This design was run with a modified .lib file in place of the original IHP SG13G2 PDK's. Gate delays, capacitances and power were changed (see the excerpt below), so these are not the results of the original IHP SG13G2. The PDK's .lef, .gds and wire RC files are unchanged.

**config.mk**
```make
export PLATFORM = ihp-sg13g2
export DESIGN_NAME = cdb_arbiter
export DESIGN_NICKNAME = d
export VERILOG_FILES = /design/src/rtl/cdb_arbiter.sv
export SDC_FILE = /design/constraint.sdc
export NUM_CORES = 1
export LEC_CHECK = 0
export ABC_AREA = 1
export BUFFER_PORTS_ARGS = -buffer_cell sg13g2_buf_2
export CAP_MARGIN = 25
export CORE_UTILIZATION = 45
export CTS_BUF_LIST = sg13g2_buf_16
export CTS_CLUSTER_SIZE = 7
export DETAILED_ROUTE_END_ITERATION = 16
export GPL_ROUTABILITY_DRIVEN = 0
export GPL_TIMING_DRIVEN = 0
export LIB_FILES = /design/modified/sg13g2_stdcell_typ_1p20V_25C.lib
export PLACE_DENSITY_LB_ADDON = 0.2
export SLEW_MARGIN = 10
export SYNTH_ARGS = -nofsm -noshare
export SYNTH_HDL_FRONTEND = slang
export SYNTH_SLANG_ARGS = --single-unit
```
**constraint.sdc**
```tcl
create_clock -name clk -period 5.75 [get_ports clk]
set_input_delay 1.15 -clock clk [delete_from_list [all_inputs] [get_ports clk]]
set_output_delay 1.15 -clock clk [all_outputs]
set_load 0.05 [all_outputs]
```
**src/rtl/cdb_arbiter.sv**
```systemverilog
// Common-data-bus arbiter: round-robin grant among functional-unit results,
// registered single-cycle CDB broadcast and a saturating busy-cycle counter.
module cdb_arbiter #(
  parameter int unsigned NUM_REQ = 4,
  parameter int unsigned WIDTH   = 32,
  parameter int unsigned TAG_W   = 4,
  parameter int unsigned SRC_W   = $clog2(NUM_REQ)
) (
  input  logic                       clk,
  input  logic                       rst,
  input  logic                       flush,
  input  logic [NUM_REQ-1:0]         req_valid,
  output logic [NUM_REQ-1:0]         req_ready,
  input  logic [NUM_REQ*TAG_W-1:0]   req_tag,
  input  logic [NUM_REQ*WIDTH-1:0]   req_data,
  output logic                       cdb_valid,
  output logic [TAG_W-1:0]           cdb_tag,
  output logic [WIDTH-1:0]           cdb_data,
  output logic [SRC_W-1:0]           cdb_src,
  output logic [31:0]                cdb_busy_cnt
);

  localparam logic [TAG_W-1:0] INVALID_TAG = {1'b1, {(TAG_W-1){1'b0}}};

  logic [SRC_W-1:0]   rr_ptr;
  logic [TAG_W-1:0]   tag_arr  [NUM_REQ];
  logic [WIDTH-1:0]   data_arr [NUM_REQ];

  logic [NUM_REQ-1:0] grant_vec;
  logic               grant_any;
  logic [SRC_W-1:0]   grant_idx;
  logic [SRC_W-1:0]   next_ptr;
  logic [TAG_W-1:0]   grant_tag;
  logic [WIDTH-1:0]   grant_data;
  logic               grant_bcast;

  for (genvar g = 0; g < NUM_REQ; g++) begin : g_unpack
    assign tag_arr[g]  = req_tag[g*TAG_W +: TAG_W];
    assign data_arr[g] = req_data[g*WIDTH +: WIDTH];
  end

  // Walk offsets from rr_ptr; the first valid unit wins. rst/flush suppress all grants.
  always_comb begin
    logic [SRC_W-1:0] sel;
    sel        = '0;
    grant_vec  = '0;
    grant_any  = 1'b0;
    grant_idx  = '0;
    if (!rst && !flush) begin
      for (int unsigned k = 0; k < NUM_REQ; k++) begin
        sel = SRC_W'((32'(rr_ptr) + k) % NUM_REQ);
        if (!grant_any && req_valid[sel]) begin
          grant_any      = 1'b1;
          grant_idx      = sel;
          grant_vec[sel] = 1'b1;
        end
      end
    end
  end

  assign grant_tag   = tag_arr[grant_idx];
  assign grant_data  = data_arr[grant_idx];
  assign next_ptr    = SRC_W'((32'(grant_idx) + 32'd1) % NUM_REQ);
  assign grant_bcast = grant_any && (grant_tag != INVALID_TAG);
  assign req_ready   = grant_vec;

  always_ff @(posedge clk) begin
    if (rst) begin
      rr_ptr       <= '0;
      cdb_valid    <= 1'b0;
      cdb_tag      <= INVALID_TAG;
      cdb_data     <= '0;
      cdb_src      <= '0;
      cdb_busy_cnt <= '0;
    end else begin
      if (grant_any)
        rr_ptr <= next_ptr;
      // Invalid-tag results are consumed but dropped; payload holds when not broadcasting.
      cdb_valid <= grant_bcast;
      if (grant_bcast) begin
        cdb_tag  <= grant_tag;
        cdb_data <= grant_data;
        cdb_src  <= grant_idx;
      end
      if (cdb_valid && (cdb_busy_cnt != '1))
        cdb_busy_cnt <= cdb_busy_cnt + 32'd1;
    end
  end

endmodule

```
**ihp-sg13g2_excerpts/config.mk**
```make
# Some lines of ihp-sg13g2/config.mk
# The design's config.mk overrides what is set with ?=.
export DONT_USE_CELLS += \
sg13g2_lgcp_1 \
sg13g2_sighold \
sg13g2_slgcp_1 \
sg13g2_dfrbp_2
export IO_PLACER_V ?= Metal2
export IO_PLACER_H ?= Metal3
export MIN_ROUTING_LAYER    ?= Metal2
export MAX_ROUTING_LAYER    ?= Metal5
```
**ihp-sg13g2_excerpts/tech.lef**
```lef
# Some lines of ihp-sg13g2/lef/sg13g2_tech.lef
LAYER Metal1
  TYPE ROUTING ;
  DIRECTION HORIZONTAL ;
  PITCH 0.42 ;
  WIDTH 0.16 ;
END Metal1
LAYER Metal2
  TYPE ROUTING ;
  DIRECTION VERTICAL ;
  PITCH 0.48 ;
  WIDTH 0.20 ;
END Metal2
LAYER Metal3
  TYPE ROUTING ;
  DIRECTION HORIZONTAL ;
  PITCH 0.42 ;
  WIDTH 0.20 ;
END Metal3
LAYER Metal4
  TYPE ROUTING ;
  DIRECTION VERTICAL ;
  PITCH 0.48 ;
  WIDTH 0.20 ;
END Metal4
LAYER Metal5
  TYPE ROUTING ;
  DIRECTION HORIZONTAL ;
  PITCH 0.42 ;
  WIDTH 0.20 ;
END Metal5
# Some lines of ihp-sg13g2/lef/sg13g2_stdcell.lef
SITE CoreSite
  CLASS CORE ;
  SIZE 0.48 BY 3.78 ;
END CoreSite
```
**ihp-sg13g2_excerpts/setRC.tcl**
```tcl
# Some lines of ihp-sg13g2/setRC.tcl
# Resistance in kohm and capacitance in pF, per um of wire. Final timing uses extracted values instead.
set_layer_rc -layer Metal2 -resistance 2.53519E-03 -capacitance 1.69121E-04
set_layer_rc -layer Metal3 -resistance 1.54329E-03 -capacitance 1.82832E-04
set_layer_rc -layer Metal4 -resistance 6.31424E-04 -capacitance 1.66454E-04
set_layer_rc -layer Metal5 -resistance 6.84051E-04 -capacitance 8.57431E-05
set_wire_rc -signal -resistance 2.07259E-03 -capacitance 1.73072E-04
set_wire_rc -clock -resistance 2.48603E-03 -capacitance 1.44812E-04
```
**ihp-sg13g2_excerpts/modified/cells.lib**
```liberty
/* modified .lib (not the original values) */
/* Excerpt of the modified library that the flow read. It holds, for a selection of cell families,
   the type with the most total area after synthesis (run 1). Some cells of the worst setup path
   after layout (run 1) are included. Some of that path's arcs have their delay table, with only the
   index points near the path's slews and loads. Where several tables fit an arc's edges, the
   slowest sets its delay; tables that set no delay on this path are left out. The other tables are
   samples, cut to their first index points. Everything else is left out. */
/* /design/modified/sg13g2_stdcell_typ_1p20V_25C.lib (modified) */
library (sg13g2_stdcell_typ_1p20V_25C) {
  delay_model : table_lookup;
  capacitive_load_unit (1,pf);
  leakage_power_unit : "1pW";
  time_unit : "1ns";
  voltage_unit : "1V";
  nom_voltage : 1.2;
  power_lut_template (POWER_7x7ds1) {
    variable_1 : input_transition_time;
    variable_2 : total_output_net_capacitance;
  }
  lu_table_template (TIMING_DELAY_7x7ds1) {
    variable_1 : input_net_transition;
    variable_2 : total_output_net_capacitance;
  }
  power_lut_template (passive_POWER_7x1ds1) {
    variable_1 : input_transition_time;
  }
  cell (sg13g2_a21oi_1) {
    area : 9.072;
    cell_leakage_power : 151.11;
    pin (Y) {
      direction : "output";
      function : "!((A1*A2)+B1)";
      timing () {
        related_pin : "A1";
        timing_sense : negative_unate;
        timing_type : combinational;
        cell_rise (TIMING_DELAY_7x7ds1) {
          index_1 ("0.0186, 0.0966, 0.174");
          index_2 ("0.001, 0.0234, 0.039");
          values ( \
            "0.0600451, 0.22874, 0.343982", \
            "0.0929892, 0.270287, 0.386072", \
            "0.111023, 0.305219, 0.422477" \
          );
        }
      }
    }
    pin (A1) {
      direction : "input";
      capacitance : 0.00367698;
    }
    pin (A2) {
      direction : "input";
      capacitance : 0.00372038;
    }
    pin (B1) {
      direction : "input";
      capacitance : 0.00351151;
    }
  }
  cell (sg13g2_buf_4) {
    area : 14.5152;
    pin (X) {
      direction : "output";
      function : "A";
      timing () {
        related_pin : "A";
        timing_sense : positive_unate;
        timing_type : combinational;
        cell_rise (TIMING_DELAY_7x7ds1) {
          index_1 ("0.0186, 0.0966");
          index_2 ("0.001, 0.0936, 0.156");
          values ( \
            "0.0977905, 0.202131, 0.262882", \
            "0.155336, 0.261309, 0.321743" \
          );
        }
      }
    }
    pin (A) {
      direction : "input";
      capacitance : 0.0039613;
    }
  }
  cell (sg13g2_buf_8) {
    area : 23.5872;
    cell_leakage_power : 1094.45;
    pin (X) {
      direction : "output";
      function : "A";
    }
    pin (A) {
      direction : "input";
      capacitance : 0.00916538;
    }
  }
  cell (sg13g2_dfrbpq_1) {
    area : 48.9888;
    cell_leakage_power : 888.298;
    pin (Q) {
      direction : "output";
      function : "IQ";
      timing () {
        related_pin : "CLK";
        timing_sense : non_unate;
        timing_type : rising_edge;
        cell_rise (TIMING_DELAY_7x7ds1) {
          index_1 ("0.0186, 0.0966, 0.174");
          index_2 ("0.001, 0.0234, 0.039");
          values ( \
            "0.231342, 0.327903, 0.392011", \
            "0.286947, 0.384359, 0.448638", \
            "0.324937, 0.42217, 0.486433" \
          );
        }
      }
    }
    pin (CLK) {
      direction : "input";
      capacitance : 0.0026035;
      internal_power () {
        rise_power (passive_POWER_7x1ds1) {
          index_1 ("0.0186, 0.0966, 0.174");
          values ( \
            "0.00773276, 0.00746235, 0.00748083" \
          );
        }
      }
    }
    pin (D) {
      direction : "input";
      capacitance : 0.00133444;
    }
    pin (RESET_B) {
      direction : "input";
      capacitance : 0.00478146;
    }
    ff (IQ,IQN) {
      clear : "RESET_B'";
      clocked_on : "CLK";
      next_state : "D";
    }
  }
  cell (sg13g2_inv_1) {
    area : 5.4432;
    cell_leakage_power : 86.3144;
    pin (Y) {
      direction : "output";
      function : "!(A)";
      timing () {
        related_pin : "A";
        timing_sense : negative_unate;
        timing_type : combinational;
        cell_fall (TIMING_DELAY_7x7ds1) {
          index_1 ("0.0186, 0.0966, 0.174");
          index_2 ("0.001, 0.0234, 0.039");
          values ( \
            "0.0163047, 0.0591615, 0.0874186", \
            "0.032541, 0.096637, 0.127495", \
            "0.0413336, 0.124554, 0.160861" \
          );
        }
      }
    }
    pin (A) {
      direction : "input";
      capacitance : 0.00381371;
    }
  }
  cell (sg13g2_mux2_1) {
    area : 18.144;
    cell_leakage_power : 256.193;
    pin (X) {
      direction : "output";
      function : "(!S*A0)+(S*A1)";
      timing () {
        related_pin : "A0";
        timing_sense : positive_unate;
        timing_type : combinational;
        cell_rise (TIMING_DELAY_7x7ds1) {
          index_1 ("0.0186, 0.0966");
          index_2 ("0.001, 0.0234, 0.039");
          values ( \
            "0.0707639, 0.134018, 0.173778", \
            "0.102573, 0.166126, 0.205972" \
          );
        }
      }
    }
    pin (A0) {
      direction : "input";
      capacitance : 0.00350349;
    }
    pin (A1) {
      direction : "input";
      capacitance : 0.00363461;
    }
    pin (S) {
      direction : "input";
      capacitance : 0.00636339;
    }
  }
  cell (sg13g2_nand2b_1) {
    area : 9.072;
    cell_leakage_power : 117.042;
    pin (Y) {
      direction : "output";
      function : "!(!A_N*B)";
      internal_power () {
        related_pin : "B";
        rise_power (POWER_7x7ds1) {
          index_1 ("0.0186, 0.0966, 0.174");
          index_2 ("0.001, 0.0234");
          values ( \
            "0.00224079, 0.00240873", \
            "0.00208211, 0.00226405", \
            "0.00222512, 0.00219788" \
          );
        }
      }
    }
    pin (A_N) {
      direction : "input";
      capacitance : 0.00206281;
    }
    pin (B) {
      direction : "input";
      capacitance : 0.00278334;
    }
  }
  cell (sg13g2_nand2b_2) {
    area : 14.5152;
    pin (Y) {
      direction : "output";
      function : "!(!A_N*B)";
      timing () {
        related_pin : "B";
        timing_sense : negative_unate;
        timing_type : combinational;
        cell_fall (TIMING_DELAY_7x7ds1) {
          index_1 ("0.0186, 0.0966");
          index_2 ("0.001, 0.0468, 0.078");
          values ( \
            "0.0269466, 0.126514, 0.191902", \
            "0.0475774, 0.166968, 0.233094" \
          );
        }
      }
    }
    pin (A_N) {
      direction : "input";
      capacitance : 0.00202371;
    }
    pin (B) {
      direction : "input";
      capacitance : 0.00516641;
    }
  }
  cell (sg13g2_nand3_1) {
    area : 9.072;
    pin (Y) {
      direction : "output";
      function : "!(A*B*C)";
      timing () {
        related_pin : "A";
        timing_sense : negative_unate;
        timing_type : combinational;
        cell_rise (TIMING_DELAY_7x7ds1) {
          index_1 ("0.0186, 0.0966, 0.174");
          index_2 ("0.001, 0.0234, 0.039");
          values ( \
            "0.0251062, 0.0875995, 0.129973", \
            "0.0483083, 0.129721, 0.173457", \
            "0.0598216, 0.163193, 0.211969" \
          );
        }
      }
      timing () {
        related_pin : "B";
        timing_sense : negative_unate;
        timing_type : combinational;
        cell_fall (TIMING_DELAY_7x7ds1) {
          index_1 ("0.0186, 0.0966, 0.174");
          index_2 ("0.001, 0.0234, 0.039");
          values ( \
            "0.0522485, 0.18487, 0.276011", \
            "0.0777149, 0.218604, 0.310204", \
            "0.0945082, 0.249519, 0.342719" \
          );
        }
      }
    }
    pin (A) {
      direction : "input";
      capacitance : 0.00264939;
    }
    pin (B) {
      direction : "input";
      capacitance : 0.00276873;
    }
    pin (C) {
      direction : "input";
      capacitance : 0.00274084;
    }
  }
  cell (sg13g2_nor2_2) {
    area : 10.8864;
    cell_leakage_power : 278.646;
    pin (Y) {
      direction : "output";
      function : "!(A+B)";
      timing () {
        related_pin : "B";
        timing_sense : negative_unate;
        timing_type : combinational;
        cell_fall (TIMING_DELAY_7x7ds1) {
          index_1 ("0.174, 0.3294");
          index_2 ("0.0234, 0.039");
          values ( \
            "0.14898, 0.186785", \
            "0.198467, 0.248879" \
          );
        }
      }
    }
    pin (A) {
      direction : "input";
      capacitance : 0.00713808;
    }
    pin (B) {
      direction : "input";
      capacitance : 0.00689331;
    }
  }
  cell (sg13g2_o21ai_1) {
    area : 9.072;
    cell_leakage_power : 246.948;
    pin (Y) {
      direction : "output";
      function : "!((A1+A2)*B1)";
      timing () {
        related_pin : "B1";
        timing_sense : negative_unate;
        timing_type : combinational;
        when : "(!A1 * A2)";
        cell_rise (TIMING_DELAY_7x7ds1) {
          index_1 ("0.0186, 0.0966");
          index_2 ("0.001, 0.0234");
          values ( \
            "0.0314536, 0.124636", \
            "0.0599904, 0.176707" \
          );
        }
      }
      internal_power () {
        related_pin : "B1";
        rise_power (POWER_7x7ds1) {
          index_1 ("0.0186, 0.0966, 0.174");
          index_2 ("0.001, 0.0234");
          values ( \
            "0.00155353, 0.00202463", \
            "0.00141284, 0.00180812", \
            "0.00154886, 0.00167542" \
          );
        }
      }
    }
    pin (A1) {
      direction : "input";
      capacitance : 0.00364127;
    }
    pin (A2) {
      direction : "input";
      capacitance : 0.00360785;
    }
    pin (B1) {
      direction : "input";
      capacitance : 0.0034664;
    }
  }
  cell (sg13g2_tiehi) {
    area : 7.2576;
    cell_leakage_power : 112.068;
    pin (L_HI) {
      direction : "output";
      function : "1";
    }
  }
  cell (sg13g2_xnor2_1) {
    area : 14.5152;
    cell_leakage_power : 325.261;
    pin (Y) {
      direction : "output";
      function : "!(A^B)";
      timing () {
        related_pin : "A";
        timing_sense : non_unate;
        timing_type : combinational;
        cell_rise (TIMING_DELAY_7x7ds1) {
          index_1 ("0.0186, 0.0966, 0.174");
          index_2 ("0.001, 0.0234");
          values ( \
            "0.0446048, 0.15286", \
            "0.067189, 0.179238", \
            "0.0812187, 0.202021" \
          );
        }
      }
    }
    pin (A) {
      direction : "input";
      capacitance : 0.00505961;
    }
    pin (B) {
      direction : "input";
      capacitance : 0.00457948;
    }
  }
}
```
The following results are with the modified .lib, not the original.
The excerpt's cells in the synthesized netlist (run 1)
Instances and area: dfrbpq_1 (count 73, area 3576.2 um2); nand2b_1 (count 190, area 1723.7 um2); nand3_1 (count 128, area 1161.2 um2); o21ai_1 (count 84, area 762.0 um2); inv_1 (count 131, area 713.1 um2); buf_8 (count 8, area 188.7 um2); xnor2_1 (count 11, area 159.7 um2); mux2_1 (count 6, area 108.9 um2); buf_4 (count 5, area 72.6 um2); nor2_2 (count 2, area 21.8 um2); a21oi_1 (count 2, area 18.1 um2); nand2b_2 (count 1, area 14.5 um2); tiehi (count 1, area 7.3 um2); other types (11) (count 176, area 1556.8 um2); total (count 818, area 10084.4 um2).

Cell delays on the worst setup path of the routed design (run 1)
Loads are pin plus wire capacitance. Wire resistance can move a delay away from a plain table lookup.

Kind: input-to-reg. Arrival at the input port: 1.1500 ns.

Arcs: buf_2 (pins A -> X, edge in and out rise -> rise, input wire delay 0.0001 ns, input slew 0.0001 ns, output load 0.0070 pF, cell delay 0.0778 ns); nand2b_1 (pins A_N -> Y, edge in and out rise -> rise, input wire delay 0.0000 ns, input slew 0.0346 ns, output load 0.0044 pF, cell delay 0.0674 ns); o21ai_1 (pins B1 -> Y, edge in and out rise -> fall, input wire delay 0.0000 ns, input slew 0.0559 ns, output load 0.0068 pF, cell delay 0.0811 ns); o21ai_1 (pins A1 -> Y, edge in and out fall -> rise, input wire delay 0.0000 ns, input slew 0.0937 ns, output load 0.0194 pF, cell delay 0.2711 ns); nor2_2 (pins B -> Y, edge in and out rise -> fall, input wire delay 0.0001 ns, input slew 0.2634 ns, output load 0.0247 pF, cell delay 0.1811 ns); inv_2 (pins A -> Y, edge in and out fall -> rise, input wire delay 0.0003 ns, input slew 0.1239 ns, output load 0.0096 pF, cell delay 0.0454 ns); nand2b_2 (pins B -> Y, edge in and out rise -> fall, input wire delay 0.0001 ns, input slew 0.0356 ns, output load 0.0056 pF, cell delay 0.0418 ns); nand3_1 (pins A -> Y, edge in and out fall -> rise, input wire delay 0.0001 ns, input slew 0.0320 ns, output load 0.0057 pF, cell delay 0.0429 ns); buf_4 (pins A -> X, edge in and out rise -> rise, input wire delay 0.0001 ns, input slew 0.0546 ns, output load 0.0347 pF, cell delay 0.1624 ns); buf_8 (pins A -> X, edge in and out rise -> rise, input wire delay 0.0004 ns, input slew 0.0697 ns, output load 0.0199 pF, cell delay 0.1215 ns); buf_1 (pins A -> X, edge in and out rise -> rise, input wire delay 0.0004 ns, input slew 0.0351 ns, output load 0.0533 pF, cell delay 0.2836 ns); buf_2 (pins A -> X, edge in and out rise -> rise, input wire delay 0.0012 ns, input slew 0.3055 ns, output load 0.0174 pF, cell delay 0.2411 ns); buf_1 (pins A -> X, edge in and out rise -> rise, input wire delay 0.0001 ns, input slew 0.0760 ns, output load 0.0437 pF, cell delay 0.2716 ns); buf_2 (pins A -> X, edge in and out rise -> rise, input wire delay 0.0008 ns, input slew 0.2527 ns, output load 0.0177 pF, cell delay 0.2246 ns); buf_1 (pins A -> X, edge in and out rise -> rise, input wire delay 0.0001 ns, input slew 0.0742 ns, output load 0.0510 pF, cell delay 0.2981 ns); nand2b_1 (pins B -> Y, edge in and out rise -> fall, input wire delay 0.0017 ns, input slew 0.2930 ns, output load 0.0043 pF, cell delay 0.1095 ns); o21ai_1 (pins B1 -> Y, edge in and out fall -> rise, input wire delay 0.0000 ns, input slew 0.0683 ns, output load 0.0028 pF, cell delay 0.0585 ns); nand2b_1 (pins A_N -> Y, edge in and out rise -> rise, input wire delay 0.0000 ns, input slew 0.1081 ns, output load 0.0053 pF, cell delay 0.0993 ns); nand3_1 (pins B -> Y, edge in and out rise -> fall, input wire delay 0.0000 ns, input slew 0.0630 ns, output load 0.0063 pF, cell delay 0.0992 ns); nand3_1 (pins A -> Y, edge in and out fall -> rise, input wire delay 0.0001 ns, input slew 0.1054 ns, output load 0.0043 pF, cell delay 0.0620 ns); inv_1 (pins A -> Y, edge in and out rise -> fall, input wire delay 0.0000 ns, input slew 0.0600 ns, output load 0.0015 pF, cell delay 0.0262 ns).

Data arrival time: 4.0220 ns. Required time: 5.9027 ns. Slack: 1.8807 ns.

The following results are with the modified .lib, not the original.
==> run_results.csv, run 1 <==
group,metric,value,unit
floorplanning,rows,39,
placed_design,dp_hpwl,22500,um
clocking,cts-htree-levels,4,
timing,finalSetupViolations,0,
setup_path,cp_num_buf_inv,10,
setup_path,slowest_stage,"buf_1",
power_and_ir_drop,peakVddDrop,0.00239,V
routing,drc,0,
routing,via_per_inst,5.03,
timing,clock-skew-final,4.22,ps
floorplanning,tapCellCount,0,
setup_path,crit_path_start_kind,"primary input",
global_routing,gr-total-overflow,0,
setup_path,critPathKind,"in -> reg",
global_routing,top_usage_layer,"Metal2",
logic_synthesis,ys_seq_area_share,35.5,%
setup_path,worstPathMaxFanout,8,
min_path,hold_class,"reg -> reg",
routing,drt-metal2-wl,14200,um
timing,slew_headroom,87.8,%
routing,metal4RoutedLength,683,um
timing,worstMarginPinSlew,305,ps
floorplanning,start_util,45.8,%
clocking,clkTransAtPathRegs,40,ps
floorplanning,die-height,185,um
clocking,cts_hold_buf,0,
global_routing,grt_pass1_vias,6175,
routing,routed_wl,26900,um
global_routing,metal2_usage,25.8,%
logic_synthesis,yosysWarnings,1,
placed_design,io_buffers,225,
run_status,violations,"max-fanout violations",
global_routing,grt_usage,10.6,%
logic_synthesis,ys_ff_latch,73,
logic_synthesis,syn-instance-count,818,
floorplanning,ios,226,
routing,ant_nets,0,
setup_path,startpoint,"req_valid[2]",
setup_path,critical_path_required,5900,ps
floorplanning,coreArea,22000,um2
floorplanning,die_area,34100,um2
finish,nets,1329,
setup_path,crit_chain,"buf_2 -> nand2b_1 -> o21ai_1 -> o21ai_1 -> nor2_2 -> inv_2 -> nand2b_2 -> nand3_1 -> buf_4 -> buf_8 -> buf_1 -> buf_2 -> buf_1 -> buf_2 -> buf_1 -> nand2b_1 -> o21ai_1 -> nand2b_1 -> nand3_1 -> nand3_1 -> inv_1",
routing,drtPass1Iterations,4,
setup_path,cpPeakStageDelay,300,ps
clocking,cts_tree,"built",
global_routing,metal4_usage,0.132,%
timing,slew_violations,0,
finish,layout_common_cells,"buf_2 (238), nand2b_1 (190), inv_1 (138), nand3_1 (128), nand2_1 (108)",
logic_synthesis,ys_types,24,
timing,final.period_utilization,67.3,%
global_routing,antenna_found_initial,0,
clocking,postCtsSetupBuffers,0,
flow_run,maxCapViolations,0,
routing,wl_metal3,12100,um
timing,period_needed,3870,ps
clocking,root_buffer,"buf_16",
run_status,status,"finished, violations left",
clocking,numCtsBuffers,17,
floorplanning,die_x,185,um
finish,area_growth,36.6,%
logic_synthesis,syn_area_per_cell,12.3,um2
clocking,cts_resized,0,
global_routing,grt_pass1_wl,41000,um
routing,num_vias,5956,
setup_path,worstReg2RegStart,"rr_ptr[0]",
setup_path,critPathCaptureType,"flop",
finish,final_common_cell,"buf_2",
min_path,hold_path_startpoint,"cdb_tag[1]",
global_routing,use_metal3,17.4,%
timing,rsz0062_at_grt,"false",
finish,antennaDiodeCount,0,
timing,hold_viol,0,
routing,wl_per_cell,22.7,um
clocking,clockBufferDepth,2,
finish,drive_above_1_share,24.2,%
clocking,worstSkewPairLatency,310,ps
timing,tns,0,ps
routing,drtIter0Drc,313,
power_and_ir_drop,powerDensity,109,nW/um2
clocking,clock-sinks,73,
timing,max_freq,0.258,GHz
timing,drv_fanout,1,
setup_path,cp_top_family,"buffers and inverters",
power_and_ir_drop,p_leak,1040,nW
global_routing,grt_max_degree,17,
setup_path,arrival,4020,ps
logic_synthesis,syn-cell-area,10100,um2
finish,utilization,62.6,%
-- registers in the layout (all words and copies together) (netlist names) --
signal / cells
cdb_tag: 4
cdb_busy_cnt: 32
cdb_valid: 1
rr_ptr: 2
cdb_data: 32
cdb_src: 2
-- worst reg2reg max path, delay by kind of cell (launching register included) --
family | cells | stage delay, ps
AOI/OAI and AO/OA | 3 | 480
DFF | 1 | 280
and+or+nand+nor | 7 | 630
buffers and inverters | 12 | 2130
-- final cells by class --
| type | instances | area (um2) |
|---|---|---|
| Inverter | 136 | 760 |
| Timing Repair Buffer | 269 | 2360 |
| Fill cell | 1266 | 8230 |
| Sequential cell | 73 | 3580 |
| Buffer | 51 | 713 |
| Multi-Input combinational cell | 557 | 5030 |
| Clock buffer | 17 | 771 |
| Tie cell | 73 | 530 |
| Clock inverter | 7 | 38.1 |
-- synthesized netlist by cell type, drive strengths merged --
library cell  number  area share, %
nand2b           191             17
inv              136            7.5
nand3            128             12
nand2            114            8.4
o21ai             84            7.6
dfrbpq            73             35
buf               51            7.1
nand4             14            1.5
xnor2             11            1.6
mux2               6            1.1
nand3b             3           0.38
nor2               3           0.29
a21oi              2           0.18
nor4               1           0.11
tiehi              1          0.072
-- layer usage --
layer | vias up | share of wire (%)
Metal1 | 3271 | -
Metal2 | 2579 | 53
Metal3 | 106 | 45
Metal4 | 0 | 2.5
Metal5 | - | 0
-- logic make-up (layout without fill, tap and decap cells) --
| logic type | Yosys count | count (layout) | share of synthesized area [%] |
|---|---|---|---|
| buf+inv | 187 | 480 | 14.6 |
| compound gates | 86 | 86 | 7.74 |
| xor+xnor | 11 | 11 | 1.58 |
| simple gates | 454 | 454 | 39.5 |
| mux | 6 | 6 | 1.08 |
| flops | 73 | 73 | 35.5 |
| other cells | 1 | 73 | 0.0720 |
-- where the power goes --
group | internal, mW | switching [mW]
logic | 0.166 | 0.213
clock network | 0.422 | 0.180
registers | 0.506 | 0.00923
-- worst paths after layout --
path / slack [ps] / to / cells after the start
max: 1880 / cdb_data[12] / 21
min: 430 / cdb_tag[1] / 2
max reg2reg: 2050 / cdb_data[12] / 22
min reg2reg: 430 / cdb_tag[1] / 2
-- stage by stage --
stage | hold slack (ps) | setup slack, ps | power (mW) | std cells | instance area (um2)
2_1_floorplan | 572 | 2580 | 0.778 | 890 | 10600
6_report | 429 | 1880 | 1.50 | 1183 | 13800
3_5_place_dp | 413 | 1570 | 0.898 | 1159 | 13000
3_3_place_gp | 402 | 2250 | 0.881 | 1115 | 12600
4_1_cts | 431 | 1910 | 1.51 | 1183 | 13800
5_1_grt | 470 | 1590 | 1.56 | 1183 | 13800
No activity file was read; power rests on OpenSTA's default activity.
==> run 2, diff against run 1 <==
==> constraint.sdc (replaced) <==
create_clock -name clk -period 3.7 [get_ports clk]
set_input_delay 0.74 -clock clk [delete_from_list [all_inputs] [get_ports clk]]
set_output_delay 0.74 -clock clk [all_outputs]
set_load 0.05 [all_outputs]
The following results are with the modified .lib, not the original.
==> run_results.csv, run 2 (synthesized netlist as in run 1, its figures left out) <==
group,metric,value,unit
setup_path,arrival,3470,ps
setup_path,worstRegToRegCells,22,
routing,drc,0,
power_and_ir_drop,powerDensity,169,nW/um2
finish,nets,1330,
setup_path,cp_top_family,"buffers and inverters",
setup_path,reg2reg_setup_slack,380,ps
floorplanning,tapCellCount,0,
global_routing,antenna_found_initial,0,
setup_path,worstPathMaxFanout,8,
finish,largest_registers,"cdb_busy_cnt x32, cdb_data x32, cdb_tag x4",
global_routing,grt_pass1_vias,6172,
finish,drive_above_1_share,24.8,%
clocking,worstSkewPairLatency,310,ps
finish,stdcell_area,13800,um2
setup_path,cpPeakStageDelay,280,ps
setup_path,cp_num_buf_inv,12,
finish,seqCellArea,3580,um2
routing,drtIter0Drc,296,
setup_path,crit_path_start_kind,"flop",
placed_design,dp_hpwl,22500,um
floorplanning,die_x,185,um
setup_path,startpoint,"rr_ptr[0]",
timing,drv_fanout,1,
global_routing,grt_max_degree,17,
global_routing,gr-total-overflow,0,
routing,drtPass1Iterations,4,
floorplanning,coreArea,22000,um2
placed_design,place_area,13000,um2
routing,wl_per_cell,22.7,um
finish,final_common_cell,"buf_2",
setup_path,worstReg2RegStart,"rr_ptr[0]",
setup_path,rr_endpoint,"cdb_data[1]",
flow_run,maxCapViolations,0,
setup_path,endpoint,"cdb_data[1]",
placed_design,io_buffers,225,
timing,hold_viol,0,
clocking,cts-htree-levels,4,
timing,period_needed,3320,ps
setup_path,slowest_stage,"dfrbpq_1",
power_and_ir_drop,p_leak,1040,nW
power_and_ir_drop,report.power.total,2.33,mW
timing,clock-skew-final,4.74,ps
setup_path,critPathCaptureType,"flop",
timing,worstMarginPinSlew,301,ps
placed_design,dp_cells,1159,
clocking,numCtsBuffers,17,
finish,utilization,62.7,%
finish,layout_common_cells,"buf_2 (246), nand2b_1 (190), inv_1 (138), nand3_1 (128), nand2_1 (108)",
finish,antennaDiodeCount,0,
finish,fill_cells,1268,
routing,via_per_inst,5.02,
timing,final.period_utilization,89.6,%
timing,rsz0062_at_grt,"false",
floorplanning,start_util,45.8,%
setup_path,critPathKind,"reg -> reg",
floorplanning,die_area,34100,um2
routing,routed_wl,26800,um
clocking,root_buffer,"buf_16",
global_routing,grt_usage,10.6,%
timing,max_freq,0.302,GHz
floorplanning,ios,226,
clocking,clockBufferDepth,2,
timing,finalSetupViolations,0,
clocking,cts_hold_buf,0,
run_status,violations,"max-fanout violations",
floorplanning,rows,39,
finish,multi_input_area,5030,um2
run_status,status,"finished, violations left",
setup_path,crit_chain,"buf_8 -> buf_8 -> buf_2 -> o21ai_1 -> o21ai_1 -> nor2_2 -> inv_2 -> nand2b_2 -> nand3_1 -> buf_4 -> buf_8 -> buf_2 -> buf_2 -> buf_2 -> buf_2 -> buf_1 -> nand2b_1 -> o21ai_1 -> nand2b_1 -> nand3_1 -> nand3_1 -> inv_1",
routing,ant_nets,0,
power_and_ir_drop,peakVddDrop,0.00308,V
clocking,clkTransAtPathRegs,40,ps
floorplanning,die-height,185,um
setup_path,cp_common_cell,"buf_2",
min_path,hold_class,"reg -> reg",
setup_path,critical_path_required,3850,ps
global_routing,grt_pass1_wl,41000,um
timing,slew_headroom,88.0,%
clocking,cts_tree,"built",
routing,num_vias,5939,
finish,finalNonFillerCells,1184,
timing,slew_violations,0,
clocking,clock-sinks,73,
finish,area_growth,36.8,%
setup_path,path_depth,22,
## run 2: cell count changes in the layout (fill, tap and decap cells not counted)
cell and delta:
buf_1 -7, buf_2 +8
## run 2: stage by stage
| stage | TNS (ps) | setup WS (ps) | hold WS, ps |
|---|---|---|---|
| finish | 0 | 384 | 429 |
| global route | 0 | 75.7 | 470 |
| CTS | 0 | 143 | 431 |
| detailed placement | -877 | -70.3 | 413 |
| global placement | 0 | 689 | 402 |
| floorplan | 0 | 1040 | 572 |
## run 2: worst min path at each step
| stage | depth (start not counted) | from | endpoint |
|---|---|---|---|
| 3_5_place_dp | 2 | cdb_tag[1] | cdb_tag[1] |
| 4_1_cts | 2 | cdb_tag[1] | cdb_tag[1] |
| 2_1_floorplan | 5 | rr_ptr[1] | rr_ptr[1] |
| 5_1_grt | 2 | cdb_tag[1] | cdb_tag[1] |
| 6_report | 2 | cdb_tag[1] | cdb_tag[1] |
| 3_3_place_gp | 2 | cdb_tag[1] | cdb_tag[1] |
## run 2: final cells by class
class	instances	share of cell area, %
multi-input combinational	557	36.4
sequential	73	25.9
timing repair buffer	270	17.3
clock buffer	17	5.59
inverter	136	5.51
buffer	51	5.17
tie	73	3.84
clock inverter	7	0.276
## run 2: tightest hold or removal path, delay by kind of cell (launching register included)
family	cells	cell delay, ps
DFF	1	270
and+or+nand+nor	1	60
AOI/OAI and AO/OA	1	50
## run 2: power breakdown
group	total (mW)	internal [mW]	switching [mW]
clock	0.936	0.655	0.280
combinational	0.590	0.260	0.330
sequential	0.801	0.786	0.0144
total	2.33	1.70	0.625
## run 2: metal layers
layer	vias to the layer above	part of all wire, %	wire length, um	global-route usage, %
Metal1	3268	-	-	-
Metal2	2566	52	14000	25.8
Metal3	105	45	12000	17.4
Metal4	0	3.0	816	0.132
Metal5	-	0	0	0
## run 2: what timing repair did
action,in CTS,in global routing
setup buffers,0,1
resized for setup,1,7
endpoints found under the setup margin,1,36
pin swaps,0,2
==> run 3, diff against run 2 <==
--- a/config.mk
+++ b/config.mk
@@ -5,10 +5,10 @@
 export SDC_FILE = /design/constraint.sdc
 export NUM_CORES = 1
 export LEC_CHECK = 0
-export ABC_AREA = 1
+export ABC_AREA = 0
 export BUFFER_PORTS_ARGS = -buffer_cell sg13g2_buf_2
 export CAP_MARGIN = 25
-export CORE_UTILIZATION = 45
+export CORE_UTILIZATION = 50
 export CTS_BUF_LIST = sg13g2_buf_16
 export CTS_CLUSTER_SIZE = 7
 export DETAILED_ROUTE_END_ITERATION = 16
The following results are with the modified .lib, not the original.
==> run_results.csv, run 3 <==
group,metric,value,unit
timing,slew_headroom,73.2,%
power_and_ir_drop,intPower,1.63,mW
power_and_ir_drop,peakVddDrop,0.00395,V
power_and_ir_drop,clkPwrFrac,44.2,%
clocking,cts_resized,0,
clocking,root_buffer,"buf_16",
floorplanning,coreArea,16100,um2
setup_path,critPathCaptureType,"flop",
logic_synthesis,synth_area_leaders,"dfrbpq_1 (42%), mux4_1 (16%), a21oi_1 (5.2%)",
logic_synthesis,ys_ff_latch,73,
timing,final.period_utilization,90.3,%
logic_synthesis,synth_compound_area_share,7.69,%
finish,utilization,74.2,%
clocking,clkTransAtPathRegs,40,ps
global_routing,gr-total-overflow,0,
logic_synthesis,synth_flop_cell,"dfrbpq_1",
clocking,clock-sinks,73,
finish,layout_common_cells,"buf_2 (231), dfrbpq_1 (73), tiehi (73), nand2_1 (51), a21oi_1 (48)",
timing,period_needed,3340,ps
power_and_ir_drop,p_seq_share,37.5,%
logic_synthesis,post-synth-top-count-cell,"dfrbpq_1",
power_and_ir_drop,p_leak,604,nW
setup_path,slowest_stage,"buf_1",
timing,worstMarginPinSlew,672,ps
logic_synthesis,synth_area_leader_cell,"dfrbpq_1",
power_and_ir_drop,switching_share,23.1,%
setup_path,crit_chain,"buf_16 -> buf_1 -> nor2_2 -> o21ai_1 -> a221oi_1 -> buf_2 -> buf_8 -> buf_1 -> buf_8 -> buf_2 -> mux4_1 -> nand2b_1 -> a21oi_1",
run_status,violations,"max-fanout violations",
routing,drt-metal2-wl,12300,um
routing,num_vias,4388,
floorplanning,die_x,165,um
setup_path,critical_path_required,3820,ps
setup_path,cpPeakStageDelay,500,ps
placed_design,io_buffers,220,
timing,max_freq,0.299,GHz
run_status,status,"finished, violations left",
finish,nets,938,
setup_path,critPathKind,"in -> reg",
clocking,postCtsSetupBuffers,0,
placed_design,dp_hpwl,18900,um
logic_synthesis,synth-simple-area-share,20.4,%
timing,hold_viol,0,
logic_synthesis,synth_comb_area_leader,"simple AND/OR/NAND/NOR gates",
logic_synthesis,synth_common_cells,"dfrbpq_1 (73), nand2_1 (51), a21oi_1 (48)",
routing,drc,0,
global_routing,grt_usage,11.0,%
global_routing,grt_max_degree,17,
setup_path,arrival,3460,ps
power_and_ir_drop,pwr-share-comb,18.3,%
global_routing,grt_pass1_wl,33000,um
timing,finalSetupViolations,0,
routing,metal4RoutedLength,659,um
timing,drv_fanout,1,
placed_design,place_area,11100,um2
clocking,cts_hold_buf,0,
routing,wl_metal3,9310,um
finish,stdcell_area,12000,um2
clocking,clockBufferDepth,2,
floorplanning,ios,226,
finish,antennaDiodeCount,0,
timing,rsz0062_at_grt,"false",
routing,routed_wl,22300,um
power_and_ir_drop,powerDensity,177,nW/um2
logic_synthesis,synth_top_area_share,42.5,%
global_routing,grt_pass1_vias,4624,
logic_synthesis,synthXorXnorAreaFrac,3.79,%
floorplanning,rows,33,
floorplanning,die-height,165,um
routing,ant_nets,0,
finish,drive_above_1_share,35.4,%
power_and_ir_drop,p_switching,489,uW
timing,slew_violations,0,
flow_run,maxCapViolations,0,
finish,fill_cells,732,
floorplanning,tapCellCount,0,
logic_synthesis,ys_seq_area_share,42.5,%
clocking,cts-htree-levels,4,
finish,area_growth,42.0,%
floorplanning,start_util,52.3,%
floorplanning,die_area,27100,um2
routing,via_per_inst,5.54,
min_path,hold_class,"reg -> reg",
routing,wl_per_cell,28.2,um
clocking,worstSkewPairLatency,320,ps
routing,drtPass1Iterations,4,
logic_synthesis,synthMuxAreaShare,17.4,%
finish,largest_registers,"cdb_busy_cnt x32, cdb_data x32, cdb_tag x4",
clocking,numCtsBuffers,17,
logic_synthesis,yosysWarnings,1,
setup_path,worstPathMaxFanout,8,
routing,drtIter0Drc,294,
global_routing,antenna_found_initial,0,
setup_path,crit_path_start_kind,"primary input",
routing,top_layer,"Metal4",
power_and_ir_drop,report.power.total,2.12,mW
logic_synthesis,syn-instance-count,448,
logic_synthesis,syn-cell-area,8420,um2
timing,clock-skew-final,17.8,ps
logic_synthesis,syn_area_per_cell,18.8,um2
finish,final_common_cell,"buf_2",
logic_synthesis,ys_types,38,
clocking,cts_tree,"built",
==> run 3: cell count changes after synthesis, sizes merged, moves of 36 or more <==
cell    change
nand2b    -151
inv       -124
o21ai      -72
nand2      -63
a21oi      +46
mux4       +36
nand3     -115
==> run 3: path summary, 6_finish.rpt <==
path / startpoint / end / slack (ps) / depth (start not counted)
max reg2reg: rr_ptr[1] / cdb_data[15] / 450 / 13
max: rst / cdb_data[15] / 360 / 13
min: cdb_data[8] / cdb_data[8] / 420 / 2
min reg2reg: cdb_data[8] / cdb_data[8] / 420 / 2
==> run 3: power by group through the flow <==
stage	logic (mW)	clock network [mW]	registers, mW
after floorplan	0.198	0	0.855
after CTS	0.387	0.951	0.794
final	0.388	0.935	0.794
after global routing	0.412	0.985	0.796
after global placement	0.363	0	0.800
after detailed placement	0.386	0	0.802
==> run 3: cell type report <==
class	instances	area [um2]	share of cell area, %
plain buffers	38	621	5.19
clock buffers	17	771	6.45
clock inverters	7	38.1	0.319
inverters	12	65.3	0.546
multi-input cells	324	4150	34.7
flip-flops and latches	73	3580	29.9
tie cells	73	530	4.43
repair buffers	248	2200	18.4
==> run 3: critical path: cells and delay by family <==
family | cells | cell delay, ps
buffers and inverters | 7 | 1800
AOI/OAI and AO/OA | 3 | 360
muxes | 1 | 300
and+or+nand+nor | 2 | 250
==> run 3: metrics by stage <==
stage	cells	setup WS, ps	TNS (ps)	hold WS, ps
finish	792	360	0	423
global route	792	271	0	444
CTS	792	138	0	423
detailed placement	768	-205	-2350	408
global placement	740	1230	0	401
floorplan	520	1250	0	526
==> run 3: per-layer routing <==
metal   up-vias  GRT usage (%)
Metal1     2283              -
Metal4        0          0.185
Metal3      116           16.8
Metal2     1989           28.3
Metal5        -              0
==> run 3: cells by family after synthesis <==
kind of cell	Yosys count
AOI/OAI and AO/OA	68
xor gates and xnor gates	22
buffers and inverters	50
DFF	73
muxes	41
other	1
and+or+nand+nor	193
